Note: the PDK is modified. The flow below ran on ASAP7 with modified .lib files, in which the cells' delays, pin capacitances and power were randomly rescaled. The results are therefore not those of the original ASAP7. The other PDK files (.lef, .gds, wire RC) are unchanged.

==> src/rtl/bus_rr_arbiter.sv <==
// Round-robin arbiter sharing one slave bus among nmasters bus masters.
// Optional BUSY watchdog enabled by defining ARB_TIMEOUT_EN.
module bus_rr_arbiter #(
  parameter int nmasters       = 3,
  parameter int TIMEOUT_CYCLES = 255
) (
  input  logic                   clk,
  input  logic                   rst,
  input  logic [32*nmasters-1:0] master_address,
  input  logic [32*nmasters-1:0] master_data_i,
  input  logic [4*nmasters-1:0]  master_wr,
  input  logic [nmasters-1:0]    master_enable,
  output logic [31:0]            master_data_o,
  output logic [nmasters-1:0]    master_ready,
  output logic [nmasters-1:0]    master_error,
  input  logic [31:0]            slave_data_i,
  input  logic                   slave_ready,
  input  logic                   slave_error,
  output logic [31:0]            slave_address,
  output logic [31:0]            slave_data_o,
  output logic [3:0]             slave_wr,
  output logic                   slave_enable
);

  localparam int GW = (nmasters > 1) ? $clog2(nmasters) : 1;

  if (nmasters < 2 || nmasters > 8) begin : g_bad_n
    $error("bus_rr_arbiter: nmasters out of range");
  end
  if (TIMEOUT_CYCLES < 1) begin : g_bad_to
    $error("bus_rr_arbiter: TIMEOUT_CYCLES must be >= 1");
  end

  typedef enum logic {
    S_IDLE,
    S_BUSY
  } state_t;

  state_t        r_state;
  logic [GW-1:0] r_grant;
  logic [GW-1:0] r_last_grant;

  logic          w_busy;
  logic          w_en;
  logic          w_done;
  logic          w_found;
  logic          w_timeout;
  logic [GW-1:0] w_next;
  int            w_idx;

  assign w_busy = (r_state == S_BUSY);
  assign w_en   = w_busy && master_enable[r_grant];

`ifdef ARB_TIMEOUT_EN
  localparam int CW = $clog2(TIMEOUT_CYCLES + 1);
  logic [CW-1:0] r_cnt;

  assign w_timeout = w_en && !slave_ready && !slave_error
                  && (r_cnt == CW'(TIMEOUT_CYCLES));
`else
  assign w_timeout = 1'b0;
`endif

  // Dropped enable is an abort: finish without acknowledging
  assign w_done = !w_en || slave_ready || slave_error || w_timeout;

  // Descending scan so the nearest requester after last_grant wins
  always_comb begin
    w_found = 1'b0;
    w_next  = r_last_grant;
    w_idx   = 0;
    for (int k = nmasters; k >= 1; k--) begin
      w_idx = (int'(r_last_grant) + k) % nmasters;
      if (master_enable[w_idx]) begin
        w_found = 1'b1;
        w_next  = GW'(w_idx);
      end
    end
  end

  always_ff @(posedge clk or posedge rst) begin
    if (rst) begin
      r_state      <= S_IDLE;
      r_grant      <= '0;
      r_last_grant <= GW'(nmasters - 1);
`ifdef ARB_TIMEOUT_EN
      r_cnt        <= '0;
`endif
    end else begin
      unique case (r_state)
        S_IDLE: begin
          if (w_found) begin
            r_grant <= w_next;
            r_state <= S_BUSY;
`ifdef ARB_TIMEOUT_EN
            r_cnt   <= '0;
`endif
          end
        end
        S_BUSY: begin
          if (w_done) begin
            r_last_grant <= r_grant;
            r_state      <= S_IDLE;
          end
`ifdef ARB_TIMEOUT_EN
          else begin
            r_cnt <= r_cnt + 1'b1;
          end
`endif
        end
        default: r_state <= S_IDLE;
      endcase
    end
  end

  assign master_data_o = slave_data_i;

  always_comb begin
    slave_address = '0;
    slave_data_o  = '0;
    slave_wr      = '0;
    slave_enable  = 1'b0;
    master_ready  = '0;
    master_error  = '0;
    if (w_busy) begin
      slave_address = master_address[int'(r_grant)*32 +: 32];
      slave_data_o  = master_data_i[int'(r_grant)*32 +: 32];
      slave_wr      = master_wr[int'(r_grant)*4 +: 4];
      slave_enable  = w_en && !w_timeout;
      master_error[r_grant] = w_en && (slave_error || w_timeout);
      master_ready[r_grant] = w_en && slave_ready && !slave_error;
    end
  end

endmodule

==> config.mk <==
export PLATFORM = asap7
export DESIGN_NAME = bus_rr_arbiter
export DESIGN_NICKNAME = d
export VERILOG_FILES = /design/src/rtl/bus_rr_arbiter.sv
export SDC_FILE = /design/constraint.sdc
export NUM_CORES = 1
export LEC_CHECK = 0
export BC_NLDM_LIB_FILES = /design/modified/asap7sc7p5t_AO_RVT_FF_nldm_211120.lib /design/modified/asap7sc7p5t_INVBUF_RVT_FF_nldm_220122.lib /design/modified/asap7sc7p5t_OA_RVT_FF_nldm_211120.lib /design/modified/asap7sc7p5t_SIMPLE_RVT_FF_nldm_211120.lib /design/modified/asap7sc7p5t_SEQ_RVT_FF_nldm_220123.lib
export BUFFER_PORTS_ARGS = -buffer_cell BUFx3_ASAP7_75t_R
export CAP_MARGIN = 40
export CORE_MARGIN = 1.5
export CORE_UTILIZATION = 33
export CORNER = BC
export DETAILED_ROUTE_END_ITERATION = 12
export PLACE_DENSITY = 0.79
export SYNTH_ARGS = -nofsm -noshare
export SYNTH_HDL_FRONTEND = slang
export SYNTH_SLANG_ARGS = --single-unit
==> constraint.sdc <==
# times in ps, capacitances in fF
create_clock -name clk -period 120 [get_ports clk]
set_input_delay 6 -clock clk [delete_from_list [all_inputs] [get_ports clk]]
set_output_delay 6 -clock clk [all_outputs]
set_load 1 [all_outputs]
==> asap7_excerpts/config.mk <==
# From asap7/config.mk (excerpt)
# The design's config.mk overrides what is set with ?=.
export DONT_USE_CELLS          = *x1p*_ASAP7* *xp*_ASAP7*
export DONT_USE_CELLS          += SDF* ICG*
export IO_PLACER_H             ?= M4
export IO_PLACER_V             ?= M5
export PLACE_DENSITY ?= 0.60
export MIN_ROUTING_LAYER       ?= M2
export MIN_CLK_ROUTING_LAYER   ?= M4
export MAX_ROUTING_LAYER       ?= M7
==> asap7_excerpts/tech.lef <==
# From asap7/lef/asap7_tech_1x_201209.lef (excerpt)
LAYER M1
  TYPE ROUTING ;
  DIRECTION VERTICAL ;
  PITCH 0.036 ;
  WIDTH 0.018 ;
END M1
LAYER M2
  TYPE ROUTING ;
  DIRECTION HORIZONTAL ;
  WIDTH 0.018 ;
  PITCH 0.045 0.036 ;
END M2
LAYER M3
  TYPE ROUTING ;
  DIRECTION VERTICAL ;
  PITCH 0.036 ;
  WIDTH 0.018 ;
END M3
LAYER M4
  TYPE ROUTING ;
  DIRECTION HORIZONTAL ;
  PITCH 0.048 ;
  WIDTH 0.024 ;
END M4
LAYER M5
  TYPE ROUTING ;
  DIRECTION VERTICAL ;
  PITCH 0.048 ;
  WIDTH 0.024 ;
END M5
LAYER M6
  TYPE ROUTING ;
  DIRECTION HORIZONTAL ;
  PITCH 0.064 ;
  WIDTH 0.032 ;
END M6
LAYER M7
  TYPE ROUTING ;
  DIRECTION VERTICAL ;
  PITCH 0.064 ;
  WIDTH 0.032 ;
  TYPE ROUTING ;
  DIRECTION VERTICAL ;
END M7
# From asap7/lef/asap7sc7p5t_28_R_1x_220121a.lef (excerpt)
SITE asap7sc7p5t
  CLASS CORE ;
  SIZE 0.054 BY 0.270 ;
END asap7sc7p5t
==> asap7_excerpts/setRC.tcl <==
# From asap7/setRC.tcl (excerpt)
# kohm/um and fF/um, for estimates until the routed wires are extracted.
set_layer_rc -layer M2 -resistance 4.62311E-02 -capacitance 1.84542E-01
set_layer_rc -layer M3 -resistance 3.63251E-02 -capacitance 1.53955E-01
set_layer_rc -layer M4 -resistance 2.03083E-02 -capacitance 1.89434E-01
set_layer_rc -layer M5 -resistance 1.93005E-02 -capacitance 1.71593E-01
set_layer_rc -layer M6 -resistance 1.18619E-02 -capacitance 1.76146E-01
set_layer_rc -layer M7 -resistance 1.25311E-02 -capacitance 1.47030E-01
set_wire_rc -signal -resistance 3.23151E-02 -capacitance 1.73323E-01
set_wire_rc -clock -resistance 5.13971E-02 -capacitance 1.44549E-01
==> asap7_excerpts/modified/cells.lib <==
/* Modified .lib (not the original ASAP7 values) */
/* Excerpt of the modified library that the flow read. It holds, for a selection of cell families,
   the type with the most instances after synthesis of run 1. It also covers part of the worst setup
   path after synthesis of run 1. Some of that path's arcs have their delay table, with only the
   index points near the path's slews and loads. Where several tables fit an arc's edges, the
   slowest sets its delay; tables that set no delay on this path are left out. The other tables are
   samples, cut to their first index points. Units and nominal conditions, the same in each file,
   are given once. Everything else is left out. */
/* /design/modified/asap7sc7p5t_AO_RVT_FF_nldm_211120.lib (modified) */
library (asap7sc7p5t_AO_RVT_FF_nldm_211120) {
  delay_model : table_lookup;
  capacitive_load_unit (1,ff);
  leakage_power_unit : "1pW";
  time_unit : "1ps";
  voltage_unit : "1V";
  nom_voltage : 0.77;
  lu_table_template (delay_template_7x7_x1) {
    variable_1 : input_net_transition;
    variable_2 : total_output_net_capacitance;
  }
  power_lut_template (power_template_7x7_x1) {
    variable_1 : input_transition_time;
    variable_2 : total_output_net_capacitance;
  }
  cell (AO21x1_ASAP7_75t_R) {
    area : 0.08748;
    leakage_power () {
      value : 72.1733;
    }
    pin (Y) {
      direction : output;
      function : "(A1 * A2) + (B)";
      timing () {
        related_pin : "B";
        timing_sense : positive_unate;
        timing_type : combinational;
        when : "(!A1 * A2)";
        cell_fall (delay_template_7x7_x1) {
          index_1 ("5, 10");
          index_2 ("0.72, 1.44, 2.88");
          values ( \
            "13.0377, 14.9369, 18.2363", \
            "14.0076, 15.9083, 19.1979" \
          );
        }
      }
      internal_power () {
        related_pin : "B";
        when : "(!A1 * !A2)";
        rise_power (power_template_7x7_x1) {
          index_1 ("5, 10, 20");
          index_2 ("0.72, 1.44");
          values ( \
            "0.204283, 0.213894", \
            "0.194474, 0.202383", \
            "0.188731, 0.1959" \
          );
        }
      }
    }
    pin (A1) {
      direction : input;
      capacitance : 0.508407;
    }
    pin (A2) {
      direction : input;
      capacitance : 0.520022;
    }
    pin (B) {
      direction : input;
      capacitance : 0.52026;
    }
  }
  cell (AO22x1_ASAP7_75t_R) {
    area : 0.13122;
    pin (Y) {
      direction : output;
      function : "(A1 * A2) + (B1 * B2)";
      timing () {
        related_pin : "B1";
        timing_sense : positive_unate;
        timing_type : combinational;
        when : "(!A1 * A2 * B2)";
        cell_fall (delay_template_7x7_x1) {
          index_1 ("5, 10");
          index_2 ("0.72, 1.44");
          values ( \
            "15.5754, 17.6362", \
            "16.7939, 18.8505" \
          );
        }
      }
    }
    pin (A1) {
      direction : input;
      capacitance : 0.340399;
    }
    pin (A2) {
      direction : input;
      capacitance : 0.369896;
    }
    pin (B1) {
      direction : input;
      capacitance : 0.360379;
    }
    pin (B2) {
      direction : input;
      capacitance : 0.382226;
    }
  }
}
/* /design/modified/asap7sc7p5t_INVBUF_RVT_FF_nldm_220122.lib (modified) */
library (asap7sc7p5t_INVBUF_RVT_FF_nldm_211120) {
  lu_table_template (delay_template_7x7_x1) {
    variable_1 : input_net_transition;
    variable_2 : total_output_net_capacitance;
  }
  power_lut_template (power_template_7x7_x1) {
    variable_1 : input_transition_time;
    variable_2 : total_output_net_capacitance;
  }
  cell (BUFx2_ASAP7_75t_R) {
    area : 0.0729;
    leakage_power () {
      value : 67.8433;
    }
    pin (Y) {
      direction : output;
      function : "A";
      internal_power () {
        related_pin : "A";
        rise_power (power_template_7x7_x1) {
          index_1 ("5, 10, 20");
          index_2 ("1.44, 2.88");
          values ( \
            "0.414565, 0.433484", \
            "0.402156, 0.418629", \
            "0.39162, 0.403129" \
          );
        }
      }
    }
    pin (A) {
      direction : input;
      capacitance : 0.634746;
    }
  }
  cell (BUFx6f_ASAP7_75t_R) {
    area : 0.1458;
    pin (Y) {
      direction : output;
      function : "A";
      timing () {
        related_pin : "A";
        timing_sense : positive_unate;
        timing_type : combinational;
        cell_fall (delay_template_7x7_x1) {
          index_1 ("10, 20, 40");
          index_2 ("5.76, 11.52");
          values ( \
            "14.0851, 16.6803", \
            "16.9996, 19.5473", \
            "21.2346, 23.9004" \
          );
        }
      }
    }
    pin (A) {
      direction : input;
      capacitance : 1.46648;
    }
  }
  cell (INVx1_ASAP7_75t_R) {
    area : 0.04374;
    leakage_power () {
      value : 16.3081;
    }
    pin (Y) {
      direction : output;
      function : "!A";
      timing () {
        related_pin : "A";
        timing_sense : negative_unate;
        timing_type : combinational;
        cell_rise (delay_template_7x7_x1) {
          index_1 ("5, 10");
          index_2 ("0.72, 1.44");
          values ( \
            "3.29476, 4.54755", \
            "4.23236, 5.61434" \
          );
        }
      }
    }
    pin (A) {
      direction : input;
      capacitance : 0.55381;
    }
  }
}
/* /design/modified/asap7sc7p5t_OA_RVT_FF_nldm_211120.lib (modified) */
library (asap7sc7p5t_OA_RVT_FF_nldm_211120) {
  lu_table_template (delay_template_7x7_x1) {
    variable_1 : input_net_transition;
    variable_2 : total_output_net_capacitance;
  }
  cell (OA211x2_ASAP7_75t_R) {
    area : 0.11664;
    leakage_power () {
      value : 75.8103;
    }
    pin (Y) {
      direction : output;
      function : "(A1 * B * C) + (A2 * B * C)";
      timing () {
        related_pin : "A1";
        timing_sense : positive_unate;
        timing_type : combinational;
        cell_rise (delay_template_7x7_x1) {
          index_1 ("5, 10");
          index_2 ("1.44, 2.88");
          values ( \
            "12.5834, 14.4583", \
            "13.5062, 15.3189" \
          );
        }
      }
    }
    pin (A1) {
      direction : input;
      capacitance : 0.584459;
    }
    pin (A2) {
      direction : input;
      capacitance : 0.616053;
    }
    pin (B) {
      direction : input;
      capacitance : 0.471978;
    }
    pin (C) {
      direction : input;
      capacitance : 0.483042;
    }
  }
}
/* /design/modified/asap7sc7p5t_SIMPLE_RVT_FF_nldm_211120.lib (modified) */
library (asap7sc7p5t_SIMPLE_RVT_FF_nldm_250407) {
  lu_table_template (delay_template_7x7) {
    variable_1 : input_net_transition;
    variable_2 : total_output_net_capacitance;
  }
  power_lut_template (power_template_7x7) {
    variable_1 : input_transition_time;
    variable_2 : total_output_net_capacitance;
  }
  cell (AND2x2_ASAP7_75t_R) {
    area : 0.08748;
    cell_leakage_power : 70.3699;
    leakage_power () {
      value : 70.3699;
    }
    pin (Y) {
      direction : output;
      function : "(A * B)";
      timing () {
        related_pin : "A";
        timing_sense : positive_unate;
        timing_type : combinational;
        cell_fall (delay_template_7x7) {
          index_1 ("5, 10, 20");
          index_2 ("1.44, 2.88, 5.76");
          values ( \
            "12.4227, 14.3179, 17.5395", \
            "13.8514, 15.7467, 18.9722", \
            "16.6452, 18.5414, 21.7703" \
          );
        }
      }
      timing () {
        related_pin : "B";
        timing_sense : positive_unate;
        timing_type : combinational;
        cell_fall (delay_template_7x7) {
          index_1 ("5, 10");
          index_2 ("1.44, 2.88");
          values ( \
            "11.7007, 13.585", \
            "13.0801, 14.9645" \
          );
        }
      }
      internal_power () {
        related_pin : "B";
        rise_power (power_template_7x7) {
          index_1 ("5, 10, 20");
          index_2 ("1.44, 2.88");
          values ( \
            "1.03368, 1.0682", \
            "1.01805, 1.04822", \
            "0.998378, 1.01704" \
          );
        }
      }
    }
    pin (A) {
      direction : input;
      capacitance : 0.599459;
    }
    pin (B) {
      direction : input;
      capacitance : 0.611632;
    }
  }
  cell (MAJx2_ASAP7_75t_R) {
    area : 0.13122;
    cell_leakage_power : 104.583;
    leakage_power () {
      value : 104.583;
    }
    pin (Y) {
      direction : output;
      function : "(A * B) + (A * C) + (B * C)";
      timing () {
        related_pin : "A";
        timing_sense : positive_unate;
        timing_type : combinational;
        cell_rise (delay_template_7x7) {
          index_1 ("5, 10");
          index_2 ("1.44, 2.88");
          values ( \
            "14.5688, 16.8228", \
            "15.835, 18.0856" \
          );
        }
      }
    }
    pin (A) {
      direction : input;
      capacitance : 0.567677;
    }
    pin (B) {
      direction : input;
      capacitance : 1.0756;
    }
    pin (C) {
      direction : input;
      capacitance : 0.926272;
    }
  }
  cell (NAND2x1_ASAP7_75t_R) {
    area : 0.08748;
    cell_leakage_power : 48.195;
    leakage_power () {
      value : 48.195;
    }
    pin (Y) {
      direction : output;
      function : "(!A) + (!B)";
      timing () {
        related_pin : "A";
        timing_sense : negative_unate;
        timing_type : combinational;
        cell_rise (delay_template_7x7) {
          index_1 ("5, 10");
          index_2 ("0.72, 1.44, 2.88");
          values ( \
            "5.73866, 7.22033, 10.1005", \
            "6.95155, 8.44207, 11.3418" \
          );
        }
      }
    }
    pin (A) {
      direction : input;
      capacitance : 0.809235;
    }
    pin (B) {
      direction : input;
      capacitance : 0.810412;
    }
  }
  cell (NOR2x1_ASAP7_75t_R) {
    area : 0.08748;
    cell_leakage_power : 27.9825;
    leakage_power () {
      value : 27.9825;
    }
    pin (Y) {
      direction : output;
      function : "(!A * !B)";
      timing () {
        related_pin : "A";
        timing_sense : negative_unate;
        timing_type : combinational;
        cell_rise (delay_template_7x7) {
          index_1 ("5, 10");
          index_2 ("0.72, 1.44, 2.88");
          values ( \
            "5.21697, 6.66946, 9.51034", \
            "6.15405, 7.6529, 10.508" \
          );
        }
      }
    }
    pin (A) {
      direction : input;
      capacitance : 0.893341;
    }
    pin (B) {
      direction : input;
      capacitance : 0.905436;
    }
  }
  cell (OR2x2_ASAP7_75t_R) {
    area : 0.08748;
    cell_leakage_power : 51.2635;
    leakage_power () {
      value : 51.2635;
    }
    pin (Y) {
      direction : output;
      function : "(A) + (B)";
      timing () {
        related_pin : "A";
        timing_sense : positive_unate;
        timing_type : combinational;
        cell_rise (delay_template_7x7) {
          index_1 ("5, 10, 20");
          index_2 ("1.44, 2.88, 5.76");
          values ( \
            "12.5697, 14.6423, 18.2962", \
            "13.9431, 16.0104, 19.671", \
            "16.5316, 18.5988, 22.2497" \
          );
        }
      }
    }
    pin (A) {
      direction : input;
      capacitance : 0.516707;
    }
    pin (B) {
      direction : input;
      capacitance : 0.514838;
    }
  }
  cell (TIEHIx1_ASAP7_75t_R) {
    area : 0.04374;
    cell_leakage_power : 0.467017;
    leakage_power () {
      value : 0.467017;
    }
    pin (H) {
      direction : output;
      function : "1";
    }
  }
}
/* /design/modified/asap7sc7p5t_SEQ_RVT_FF_nldm_220123.lib (modified) */
library (asap7sc7p5t_SEQ_RVT_FF_nldm_220123) {
  lu_table_template (delay_template_7x7) {
    variable_1 : input_net_transition;
    variable_2 : total_output_net_capacitance;
  }
  cell (DFFASRHQNx1_ASAP7_75t_R) {
    area : 0.37908;
    leakage_power () {
      value : 133.47;
    }
    pin (QN) {
      direction : output;
      function : "IQN";
      timing () {
        related_pin : "CLK";
        timing_sense : non_unate;
        timing_type : rising_edge;
        cell_fall (delay_template_7x7) {
          index_1 ("5, 10, 20");
          index_2 ("1.44, 2.88, 5.76, 11.52");
          values ( \
            "31.9482, 36.9377, 44.548, 56.8213", \
            "33.1625, 38.1527, 45.7607, 58.0335", \
            "35.3714, 40.3683, 47.9767, 60.2474" \
          );
        }
      }
    }
    pin (CLK) {
      direction : input;
      capacitance : 0.518247;
    }
    pin (D) {
      direction : input;
      capacitance : 0.642132;
    }
    pin (RESETN) {
      direction : input;
      capacitance : 0.826996;
    }
    pin (SETN) {
      direction : input;
      capacitance : 1.19939;
    }
    ff (IQN,IQNN) {
      clear : "!SETN";
      clocked_on : "CLK";
      next_state : "!D";
      preset : "!RESETN";
    }
  }
}
The following results are with the modified .lib, not the original.
; Word-level counts from Yosys, hierarchy flattened
; Index checks and enable logic that the tools add are counted.
; Widths: inputs -> output; s select.
[op_classes]
n_addsub = 3
div = 3
n_lt_le_gt_ge = 5
shift = 3
muxes = 28
n_bitwise = 3
reduce_logical = 11
[op_table]
columns = op, count
row1 = $shiftx 96x8->32, 2
row2 = $lt 32x4->1 const B, 3
row3 = $mod 32x3->32 const B, 3
row4 = $mux 32, 2
row5 = $mux 1, 14
row6 = $shiftx 12x5->4, 1
row7 = $bmux 1 s2, 4
row8 = $add 2x2->3 const B, 2
row9 = $and 3x3->3, 2
row10 = $mux 2, 3
row11 = $mux 3, 2
row12 = $logic_and 1x1->1, 5
row13 = $mux 4, 1
row14 = $reduce_and 2->1, 2
row15 = $add 2x1->3 const B, 1
row16 = $lt 2x3->1 const B, 1
row17 = $demux 1 s2, 1
row18 = $ge 2x1->1 const B, 1
row19 = $logic_not 1->1, 2
row20 = $logic_or 1x1->1, 2
row21 = $pmux 1 s2, 1
row22 = $not 1->1, 1
[word_totals]
register_bits = 5
input_bits = 243
output_inout_bits = 107
word_cells = 59

; Depth between registers and ports, before layout
; Gate-level depths: netlist of run 1.
[logic_depth]
depth_word = 10
ltp_mapped = 6
ltp_nobuf = 4

; Worst setup path before layout of run 1
; OpenSTA, ideal clock, no wires.
[synth_timing]
path_kind = reg-to-output
start = reg r_grant[0]
end = out slave_address[0]
t_arrival_ps = 127.7
required_ps = 114.0
slack_ps = -13.7
stages_incl_launch_ff = 7
cell_sequence = DFFASRHQNx1 BUFx6f BUFx6f AND2x2 AO21x1 AO22x1 AND2x2
[synth_via]
elab_chain_cells = 2
[synth_rtl]
columns = item, line
row1 = from (decl), 40  ; logic [GW-1:0] r_grant;
row2 = from (signal assigned), 93  ; r_grant <= w_next;
row3 = $shiftx 96x8->32, 126  ; slave_address = master_address[int'(r_grant)*32 +: 32];
row4 = $mux 32, 125  ; if (w_busy) begin
row5 = to (decl), 19  ; output logic [31:0] slave_address,
; No other way between the ends.

; Worst setup path in the final report of run 1
[layout_timing]
start = reg r_grant[1]
end = out slave_address[21]
; Same word-level chain as after synthesis.

; The excerpt's cells in the synthesized netlist of run 1
[synth_cell_usage]
columns = cell_type, count, total_area_um2
row1 = AND2x2, 141, 12.335
row2 = AO21x1, 69, 6.036
row3 = AO22x1, 68, 8.923
row4 = BUFx2, 62, 4.520
row5 = BUFx6f, 7, 1.021
row6 = DFFASRHQNx1, 5, 1.895
row7 = INVx1, 4, 0.175
row8 = OA211x2, 3, 0.350
row9 = OR2x2, 2, 0.175
row10 = MAJx2, 1, 0.131
row11 = NAND2x1, 1, 0.087
row12 = NOR2x1, 1, 0.087
row13 = TIEHIx1, 1, 0.044
row14 = types not in the excerpt (14), 27, 3.018
row15 = total, 392, 38.797

; Slew, load and delay along the worst setup path after synthesis of run 1
; OpenSTA, ideal clock, no wires.
[synth_path_start]
path_kind = reg-to-output
launch_clock_arrival_ps = 0.0
[synth_path_arcs]
columns = cell_type, pins, edge_in_out, input_slew_ps, fanout, load_cap_fF, arc_delay_ps
row1 = DFFASRHQNx1, CLK to QN, rise to fall, 0.0, 6, 5.05, 41.5
row2 = BUFx6f, A to Y, fall to fall, 29.3, 10, 9.87, 20.8
row3 = BUFx6f, A to Y, fall to fall, 11.7, 10, 5.87, 14.6
row4 = AND2x2, A to Y, fall to fall, 8.0, 1, 0.52, 12.1
row5 = AO21x1, B to Y, fall to fall, 4.3, 1, 0.36, 11.9
row6 = AO22x1, B1 to Y, fall to fall, 4.9, 1, 0.61, 15.2
row7 = AND2x2, B to Y, fall to fall, 6.7, 1, 1.00, 11.6
[synth_capture]
t_arrival_ps = 127.7
required_ps = 114.0
slack_ps = -13.7

The following results are with the modified .lib, not the original.
==> impl_metrics.ini, run 1 <==
[critical_path]
worstPathArrival_ps = 178
worst-r2r-setup-slack_ps = -25
cp-start-kind = flop
critical_path.max_fanout = 60
r2r_end = r_last_grant[0]
end_kind = primary output
crit_type = reg -> out
cp.required_ps = 114
r2r_start = r_grant[0]
reg2regPathDepth = 6

[drt]
vias_per_cell = 6.651
vias = 4875
wl_per_cell_um = 2.389
wirelength_m2_um = 548
dr.pass1.iters = 4
drc = 0
routed-wl-m4_um = 253
drtIter0Drc = 100
drt-total-wl_um = 1751
routed-wl-m3_um = 725
drtAntennaViolNets = 0

[floorplan]
start_util = 0.3412
rows = 39
core_region_area_um2 = 113.7
die-area_um2 = 191.6
die_h_um = 13.84
die_w_um = 13.84
io_pins = 350

[yosys]
synth_top_cell_area_share = 0.3179
synth.cell_area_um2 = 38.80
ys_types = 27
syn_inst = 392
avgSynthCellArea_um2 = 0.09897
ys_top_cells_by_area = AND2x2 (32%), AO22x1 (23%), AO21x1 (16%)
yosys.area.top_type = AND2x2
ys_seq_area_frac = 0.04885
yosysWarnings = 1
ys_seq_elements = 5

[timing]
rsz0062_at_grt = yes
clock.fmax_ghz = 5.444
fin_crit_ps = 183.7
worst_pin_slew_ps = 92.29
clock_skew_ps = 0.6879
whs_ps = 1.422
postLayoutSetupSlackWorst_ps = -63.69
slew_headroom = 0.7116
finalHoldViolCount = 0
setup_violations = 78
report.final.slew_viol_count = 0
min_period_over_period = 1.531

[clocking]
cts_buffer_depth = 2
cts.clk_slew.worst_paths_ps = 8
cts_root_buffer = BUFx4
cts_buffers = 3
h-tree-depth = 1
cts_tree = done
clk-insertion-delay-late_ps = 32
clock_sinks = 5

[global_routing]
grt_pass1_wl_um = 2527
grt_pass1_vias = 4658
grt_usage = 0.1005
overflow = 0
grt_max_degree = 61

[power_and_ir_drop]
powerDensity_nw_per_um2 = 90240
leakage_nw = 37.55
irDropWorstVdd_v = 0.03427

[final_layout]
multi_input_area_um2 = 31.61
n_fill_cell = 655
seq_area_um2 = 1.895
drive_gt1_frac = 0.7481
postLayoutCoreUtil = 0.5914
final_nets = 899
syn_to_final_growth_pct = 73.36
antenna_cells = 0

[min_path]
worstHoldStart = master_enable[0]
hold-path-endpoint = r_grant[0]
min_path_cells = 4
worstHoldPathType = in -> reg

[run_status]
violations = setup timing
status = complete, but fails checks

[placed_design]
dp.final_hpwl_um = 1446
place.gp.congestion = 0.5622
port_buffers = 285
dp_slack_ps = -26.92

[job]
maxCapViolCount = 0
[sequential cells by signal (all words and copies together), names as in the netlist]
register and count:
r_last_grant 2, r_grant 2, r_state 1
[Yosys cell counts]
cell / n
NOR2x1: 1
DFFASRHQNx1: 5
BUFx3: 1
AO221x1: 1
BUFx6f: 7
OA211x2: 3
AO21x2: 1
OA21x2: 2
INVx2: 2
AND3x1: 2
AND2x4: 1
AND2x2: 141
MAJx2: 1
AOI21x1: 4
TIEHIx1: 1
AND4x1: 5
AND5x2: 1
INVx3: 1
AOI211x1: 1
INVx1: 4
NAND2x1: 1
OAI21x1: 3
BUFx2: 62
AO21x1: 69
OR3x1: 2
OR2x2: 2
AO22x1: 68
[area by class of cell]
| class | instances | share of cell area |
|---|---|---|
| clock inverters | 1 | 0.0006503 |
| flip-flops and latches | 5 | 0.02818 |
| repair buffers | 325 | 0.4535 |
| tie cells | 5 | 0.003252 |
| multi-input cells | 309 | 0.4700 |
| inverters | 7 | 0.006070 |
| well taps | 78 | 0.03382 |
| clock buffers | 3 | 0.004552 |
[worst max-delay path by stage]
stage                     from                 to  slack, ps  cells after the start
floorplan           r_grant[0]   slave_address[0]        -14                      6
detailed placement  r_grant[0]        slave_wr[1]        -27                      7
global route        r_grant[0]        slave_wr[2]        -66                      7
CTS                 r_grant[0]  slave_address[13]        -60                      6
global placement    r_grant[0]        slave_wr[2]        -27                      7
finish              r_grant[1]  slave_address[21]        -64                      4
[per-stage QoR]
stage | cell area [um^2] | instances | setup TNS [ps] | power (mW)
4_1_cts | 64.72 | 726 | -4290 | 5.560
5_1_grt | 67.26 | 733 | -4737 | 6.243
2_1_floorplan | 39.00 | 396 | -738.8 | 3.741
3_3_place_gp | 63.23 | 711 | -1751 | 5.253
6_report | 67.26 | 733 | -4459 | 6.069
3_5_place_dp | 63.23 | 711 | -1782 | 5.291
[power breakdown]
| group | internal [mW] | switching [mW] |
|---|---|---|
| clock | 0.112 | 0.0288 |
| combinational | 4.25 | 1.50 |
| sequential | 0.141 | 0.0392 |
| total | 4.50 | 1.56 |
[routing by layer]
metal / vias up / part of all wire / track usage
M7: - / 0 / 0
M6: 0 / 0.0029 / 0.003514
M5: 10 / 0.12 / 0.06541
M4: 232 / 0.14 / 0.05677
M3: 443 / 0.41 / 0.1800
M2: 2328 / 0.31 / 0.1939
M1: 1862 / - / -
[logic make-up (layout without fill, tap and decap cells)]
| group | count (synthesis) | count (layout) | synth area share |
|---|---|---|---|
| fa+ha+maj | 1 | 1 | 0.003382 |
| compound gates | 152 | 152 | 0.4318 |
| buf+inv | 77 | 336 | 0.1545 |
| flops | 5 | 5 | 0.04885 |
| other cells | 1 | 5 | 0.001127 |
| simple gates | 156 | 156 | 0.3604 |
[layout by cell type (no fill, tap or decap)]
cell type	instances
AND2x2	130
AND2x4	12
AND3x1	2
AND4x1	5
AND5x2	1
AO21x1	69
AO21x2	1
AO221x1	1
AO22x1	61
AO22x2	7
AOI211x1	1
AOI21x1	4
BUFx12f	9
BUFx2	8
BUFx3	297
BUFx4	3
BUFx4f	1
BUFx6f	10
DFFASRHQNx1	5
INVx1	5
INVx2	1
INVx3	1
INVx5	1
MAJx2	1
NAND2x1	1
NOR2x1	1
OA211x2	3
OA21x2	2
OAI21x1	3
OR2x2	2
OR3x1	2
TIEHIx1	5
[worst max-delay path, cell delays in order (launching register included)]
cell         delay, ps
DFFASRHQNx1         41
BUFx4f              26
AO22x1              30
AND2x2              13
BUFx3               12
[repair_timing]
item / CTS / global route
endpoints found under the hold margin: 8 / 0
setup endpoints to repair: 78 / 78
pin swaps: 2 / 9
hold buffers: 8 / 0
setup buffers: 3 / 2
resized for setup: 3 / 44
gates cloned: 0 / 5
No activity file was read; power rests on OpenSTA's default activity.
==> inputs of run 2 (changes only) <==
--- a/config.mk
+++ b/config.mk
@@ -8,7 +8,6 @@
 export BC_NLDM_LIB_FILES = /design/modified/asap7sc7p5t_AO_RVT_FF_nldm_211120.lib /design/modified/asap7sc7p5t_INVBUF_RVT_FF_nldm_220122.lib /design/modified/asap7sc7p5t_OA_RVT_FF_nldm_211120.lib /design/modified/asap7sc7p5t_SIMPLE_RVT_FF_nldm_211120.lib /design/modified/asap7sc7p5t_SEQ_RVT_FF_nldm_220123.lib
 export BUFFER_PORTS_ARGS = -buffer_cell BUFx3_ASAP7_75t_R
 export CAP_MARGIN = 40
-export CORE_MARGIN = 1.5
 export CORE_UTILIZATION = 33
 export CORNER = BC
 export DETAILED_ROUTE_END_ITERATION = 12
The following results are with the modified .lib, not the original.
==> run 2 against run 1 <==
Effect of this change:
- the flow still finishes with violations (setup timing)
- worst setup slack better by 0.95 ps
- count of clock-buffer cells in the layout unchanged
- total power down 0.37%
- sequential share of layout area about the same
- final cell count up 1.1%
- largest cell class unchanged
- clock power about the same
- critical path type unchanged
- via count about the same
==> impl_metrics.ini, run 2 (synthesis results as in run 1) <==
[timing]
postLayoutSetupSlackWorst_ps = -62.74
setup_violations = 78
clock.fmax_ghz = 5.472
finalHoldViolCount = 0
whs_ps = 0.9422
slew_headroom = 0.7783
min_period_over_period = 1.523
rsz0062_at_grt = yes
fin_crit_ps = 182.7
clock_skew_ps = 0.6118
report.final.slew_viol_count = 0
worst_pin_slew_ps = 70.94

[job]
maxCapViolCount = 0

[final_layout]
final_cell_mix = BUFx3 (298), AND2x2 (134), AO21x1 (69), AO22x1 (64), BUFx6f (19)
antenna_cells = 0
final_common_cell = BUFx3
final_nets = 907
reg.largest.list = r_grant: 2 flops, r_last_grant: 2 flops, r_state: 1 flops
drive_gt1_frac = 0.7466
design_area_um2 = 67.33
syn_to_final_growth_pct = 73.55
final_cells = 741

[placed_design]
dp_slack_ps = -30.30
place.gp.congestion = 0.5802
port_buffers = 285
dp.final_hpwl_um = 1341
dp.cells = 712
placed_area_um2 = 63.09

[critical_path]
cp_cell_sequence = BUFx3, AND2x4, BUFx6f, AO22x2, AND2x2, BUFx3
crit_buf_inv = 3
crit_type = reg -> out
end_kind = primary output
path_delay_family = buffers and inverters
worstPathArrival_ps = 177
slowest_stage = DFFASRHQNx1
cp-start-kind = flop
crit_path_max_incr_delay_ps = 41
cp.required_ps = 114
critical_path.max_fanout = 14
path_common_cell = BUFx3

[power_and_ir_drop]
leakage_nw = 37.38
pwr-share-comb = 0.947
internal-power_mw = 4.478
total_power_mw = 6.047
power_frac_seq = 0.030
irDropWorstVdd_v = 0.03932
powerDensity_nw_per_um2 = 89810
power_switching_mw = 1.570
pwr-share-clk = 0.023
swShare = 0.2596

[floorplan]
io_pins = 350
die_w_um = 12.84
rows = 39
die_h_um = 12.84
die-area_um2 = 164.9
core_region_area_um2 = 113.7
start_util = 0.3412

[drt]
routed-wl-m3_um = 711
drtIter0Drc = 55
drt-total-wl_um = 1691
drtAntennaViolNets = 0
routed-wl-m4_um = 223
wl_per_cell_um = 2.282
vias_per_cell = 6.576
dr.pass1.iters = 4
vias = 4873
drc = 0
wirelength_m2_um = 557

[clocking]
cts.clk_slew.worst_paths_ps = 8
cts_tree = done
cts_buffers = 3
h-tree-depth = 1
cts_root_buffer = BUFx4
clock_sinks = 5
cts_buffer_depth = 2
clk-insertion-delay-late_ps = 31

[global_routing]
grt_max_degree = 53
grt_pass1_vias = 4898
overflow = 0
grt_usage = 0.1132
grt_pass1_wl_um = 2439

[min_path]
worstHoldPathType = in -> reg

[run_status]
violations = setup timing
status = complete, but fails checks
run 2: cell count changes in the layout (fill, tap and decap cells not counted):
cell / previous run / this run
AND2x4: 12 / 8
BUFx12f: 9 / 3
BUFx6f: 10 / 19
BUFx10: 0 / 1
AND2x2: 130 / 134
INVx4: 0 / 1
AO22x2: 7 / 4
BUFx5: 0 / 1
BUFx3: 297 / 298
AO22x1: 61 / 64
BUFx4f: 1 / 2
run 2: layout make-up:
type	count	area, um^2
Sequential cell	5	1.895
Inverter	7	0.4082
Timing Repair inverter	1	0.08748
Clock buffer	3	0.3062
Fill cell	646	46.39
Multi-Input combinational cell	309	31.33
Clock inverter	1	0.04374
Timing Repair Buffer	332	30.76
Tap cell	78	2.274
Tie cell	5	0.2187
run 2: metal layers:
metal / GRT usage / share of wire
M3: 0.2155 / 0.42
M5: 0.06737 / 0.11
M6: 0.004566 / 0.0041
M7: 0 / 0
M2: 0.2287 / 0.33
M4: 0.04277 / 0.13
run 2: tightest hold or removal path, cell delays in order:
cell	delay [ps]
BUFx3	11
OR3x1	10
OA211x2	10
AOI21x1	4
run 2: path summary, 6_finish.rpt:
kind                                  startpoint                to  slack (ps)  depth (start not counted)
worst max-delay path                  r_grant[0]  slave_address[1]         -63                          6
worst min-delay path            master_enable[0]        r_grant[0]         0.9                          4
worst max register to register        r_grant[0]           r_state         -36                          7
worst min register to register   r_last_grant[1]   r_last_grant[1]          42                          2
max in group asynchronous                    rst        r_grant[1]          87                          6
min in group asynchronous                    rst   r_last_grant[1]           6                          5
run 2: power by group through the flow:
stage	clock network, mW	registers, mW	logic, mW
5_1_grt	0.142	0.187	5.89
3_5_place_dp	0	0.183	5.04
6_report	0.138	0.184	5.73
3_3_place_gp	0	0.182	5.01
4_1_cts	0.139	0.182	5.43
2_1_floorplan	0	0.197	3.54
run 2: timing repair:
action,in CTS,in global routing
endpoints found under the setup margin,78,78
gates resized for setup,32,29
setup buffers,3,0
gates cloned,6,8
pin swaps,7,2
hold buffers,8,0
hold endpoints to repair,8,0
run 2: through the flow:
| step | utilization | TNS (ps) |
|---|---|---|
| floorplan | - | -738.8 |
| finish | 0.5921 | -4551 |
| CTS | 0.5799 | -4301 |
| detailed placement | 0.5547 | -1945 |
| global route | 0.5921 | -4984 |
| global placement | 0.5547 | -1815 |
==> inputs of run 3 (changes only) <==
--- a/config.mk
+++ b/config.mk
@@ -8,6 +8,7 @@
 export BC_NLDM_LIB_FILES = /design/modified/asap7sc7p5t_AO_RVT_FF_nldm_211120.lib /design/modified/asap7sc7p5t_INVBUF_RVT_FF_nldm_220122.lib /design/modified/asap7sc7p5t_OA_RVT_FF_nldm_211120.lib /design/modified/asap7sc7p5t_SIMPLE_RVT_FF_nldm_211120.lib /design/modified/asap7sc7p5t_SEQ_RVT_FF_nldm_220123.lib
 export BUFFER_PORTS_ARGS = -buffer_cell BUFx3_ASAP7_75t_R
 export CAP_MARGIN = 40
+export CORE_ASPECT_RATIO = 0.5
 export CORE_UTILIZATION = 33
 export CORNER = BC
 export DETAILED_ROUTE_END_ITERATION = 12
The following results are with the modified .lib, not the original.
==> run 3 against run 2 <==
Effect of this change:
- the flow still finishes with violations (setup timing)
- total power shrank 1.4%
- sequential power shrank 3%
- flip-flop and latch count did not move
- critical path depth up 1
- critical endpoint is now slave_data_o[16]
- largest power group unchanged
==> impl_metrics.ini, run 3 (synthesis results as in run 1) <==
[run_status]
status = complete, but fails checks
violations = setup timing

[timing]
clock_skew_ps = 0.7206
clock.fmax_ghz = 5.406
postLayoutSetupSlackWorst_ps = -64.97
rsz0062_at_grt = yes
slew_headroom = 0.8086
finalHoldViolCount = 0
fin_tns_setup_ps = -4509
fin_crit_ps = 185.0
worst_pin_slew_ps = 61.25
min_period_over_period = 1.541
setup_violations = 78
report.final.slew_viol_count = 0
whs_ps = 1.240

[global_routing]
grt.m3_usage = 0.1908
m4_usage = 0.03195
grt_max_degree = 36
grt_pass1_wl_um = 2356
grt_usage = 0.1108
busiest_layer = M2
overflow = 0
grt_pass1_vias = 4834
gr-usage-m2 = 0.2256

[critical_path]
critical_path.max_fanout = 30
cp.required_ps = 114
worstPathArrival_ps = 179
crit_type = reg -> out
slowest_stage = DFFASRHQNx1
end_kind = primary output
path_common_cell = BUFx3
cp_cell_sequence = BUFx3, INVx2, BUFx12f, AO21x1, AO22x1, AND2x2, BUFx3
cp-start-kind = flop
crit_path_max_incr_delay_ps = 34

[final_layout]
multi_input_area_um2 = 31.46
drive_gt1_frac = 0.7576
reg.largest.list = r_grant: 2 flops, r_last_grant: 2 flops, r_state: 1 flops
n_fill_cell = 647
syn_to_final_growth_pct = 70.16
final_cell_mix = BUFx3 (299), AND2x2 (134), AO21x1 (69), AO22x1 (55), BUFx6f (14)
final_common_cell = BUFx3
seq_area_um2 = 1.895
postLayoutCoreUtil = 0.5714
final_cells = 712
antenna_cells = 0
final_nets = 900

[clocking]
clk-insertion-delay-late_ps = 32
cts.clk_slew.worst_paths_ps = 8
cts_buffer_depth = 2
cts_root_buffer = BUFx4
h-tree-depth = 1
cts_buffers = 3
cts_tree = done
clock_sinks = 5

[placed_design]
dp.final_hpwl_um = 1336
place.gp.congestion = 0.6799
port_buffers = 285
dp_slack_ps = -32.14
dp.cells = 689

[floorplan]
rows = 28
start_util = 0.3358
io_pins = 350
core_region_area_um2 = 115.5
die_w_um = 17.33
die_h_um = 9.667
die-area_um2 = 167.6

[drt]
vias_per_cell = 6.966
vias = 4960
drc = 0
drtAntennaViolNets = 0
dr.pass1.iters = 4
wl_per_cell_um = 2.298
drtIter0Drc = 110
drt-total-wl_um = 1636

[power_and_ir_drop]
leakage_nw = 37.04
irDropWorstVdd_v = 0.02447
powerDensity_nw_per_um2 = 90340

[job]
maxCapViolCount = 0

[min_path]
worstHoldPathType = in -> reg
[run 3: cell count changes in the layout (fill, tap and decap cells not counted)]
cell     change
AO22x1       -9
BUFx4f       -2
BUFx10       -1
BUFx3        +1
BUFx5        -1
INVx5        -1
AO22x2       +9
BUFx12f      +2
BUFx6f       -5
INVx4        -1
INVx2        +1
[run 3: report_power, final]
group | internal (mW) | switching, mW | total, mW
logic | 4.16 | 1.49 | 5.65
clock network | 0.112 | 0.0272 | 0.139
registers | 0.141 | 0.0370 | 0.178
total | 4.41 | 1.55 | 5.96
[run 3: worst max-delay path, delay by kind of cell, from the launching register on]
family | cells | cell delay (ps)
AO/OA/AOI/OAI | 2 | 36
buffers and inverters | 4 | 56
flip-flops | 1 | 34
AND/OR/NAND/NOR | 1 | 11
[run 3: routing by layer]
layer | routed length [um] | part of all wire
M3 | 640 | 0.39
M4 | 165 | 0.10
M2 | 527 | 0.32
M7 | 0 | 0
M6 | 1 | 0.00061
M5 | 300 | 0.18
[run 3: what timing repair did]
item,in CTS,in global routing
hold endpoints to repair,8,0
setup endpoints to repair,78,78
pin swaps,2,9
setup buffers,5,2
hold buffers,8,0
gates resized for setup,18,25
gates cloned,4,0
[run 3: path summary, 6_finish.rpt]
check | start | slack [ps] | endpoint | depth (start not counted)
setup / recovery | r_grant[0] | -65 | slave_data_o[16] | 7
hold / removal | master_enable[2] | 1 | r_grant[1] | 4
setup reg to reg | r_grant[0] | -35 | r_state | 8
hold reg to reg | r_last_grant[1] | 42 | r_last_grant[1] | 2
max in group asynchronous | rst | 84 | r_grant[0] | 6
min in group asynchronous | rst | 10 | r_last_grant[0] | 5
[run 3: metrics by stage]
step                cell area, um^2  total power, mW
finish                        66.02            5.964
global route                  66.02            6.116
CTS                           64.87            5.723
detailed placement            62.48            5.238
global placement              62.48            5.222
floorplan                     39.00            3.741
[run 3: final cells by class]
cell class                      count  share of cell area
Clock buffer                        3            0.004638
Clock inverter                      1           0.0006625
Inverter                            7            0.005521
Multi-Input combinational cell    309              0.4766
Sequential cell                     5             0.02871
Tap cell                           56             0.02473
Tie cell                            5            0.003313
Timing Repair Buffer              326              0.4558
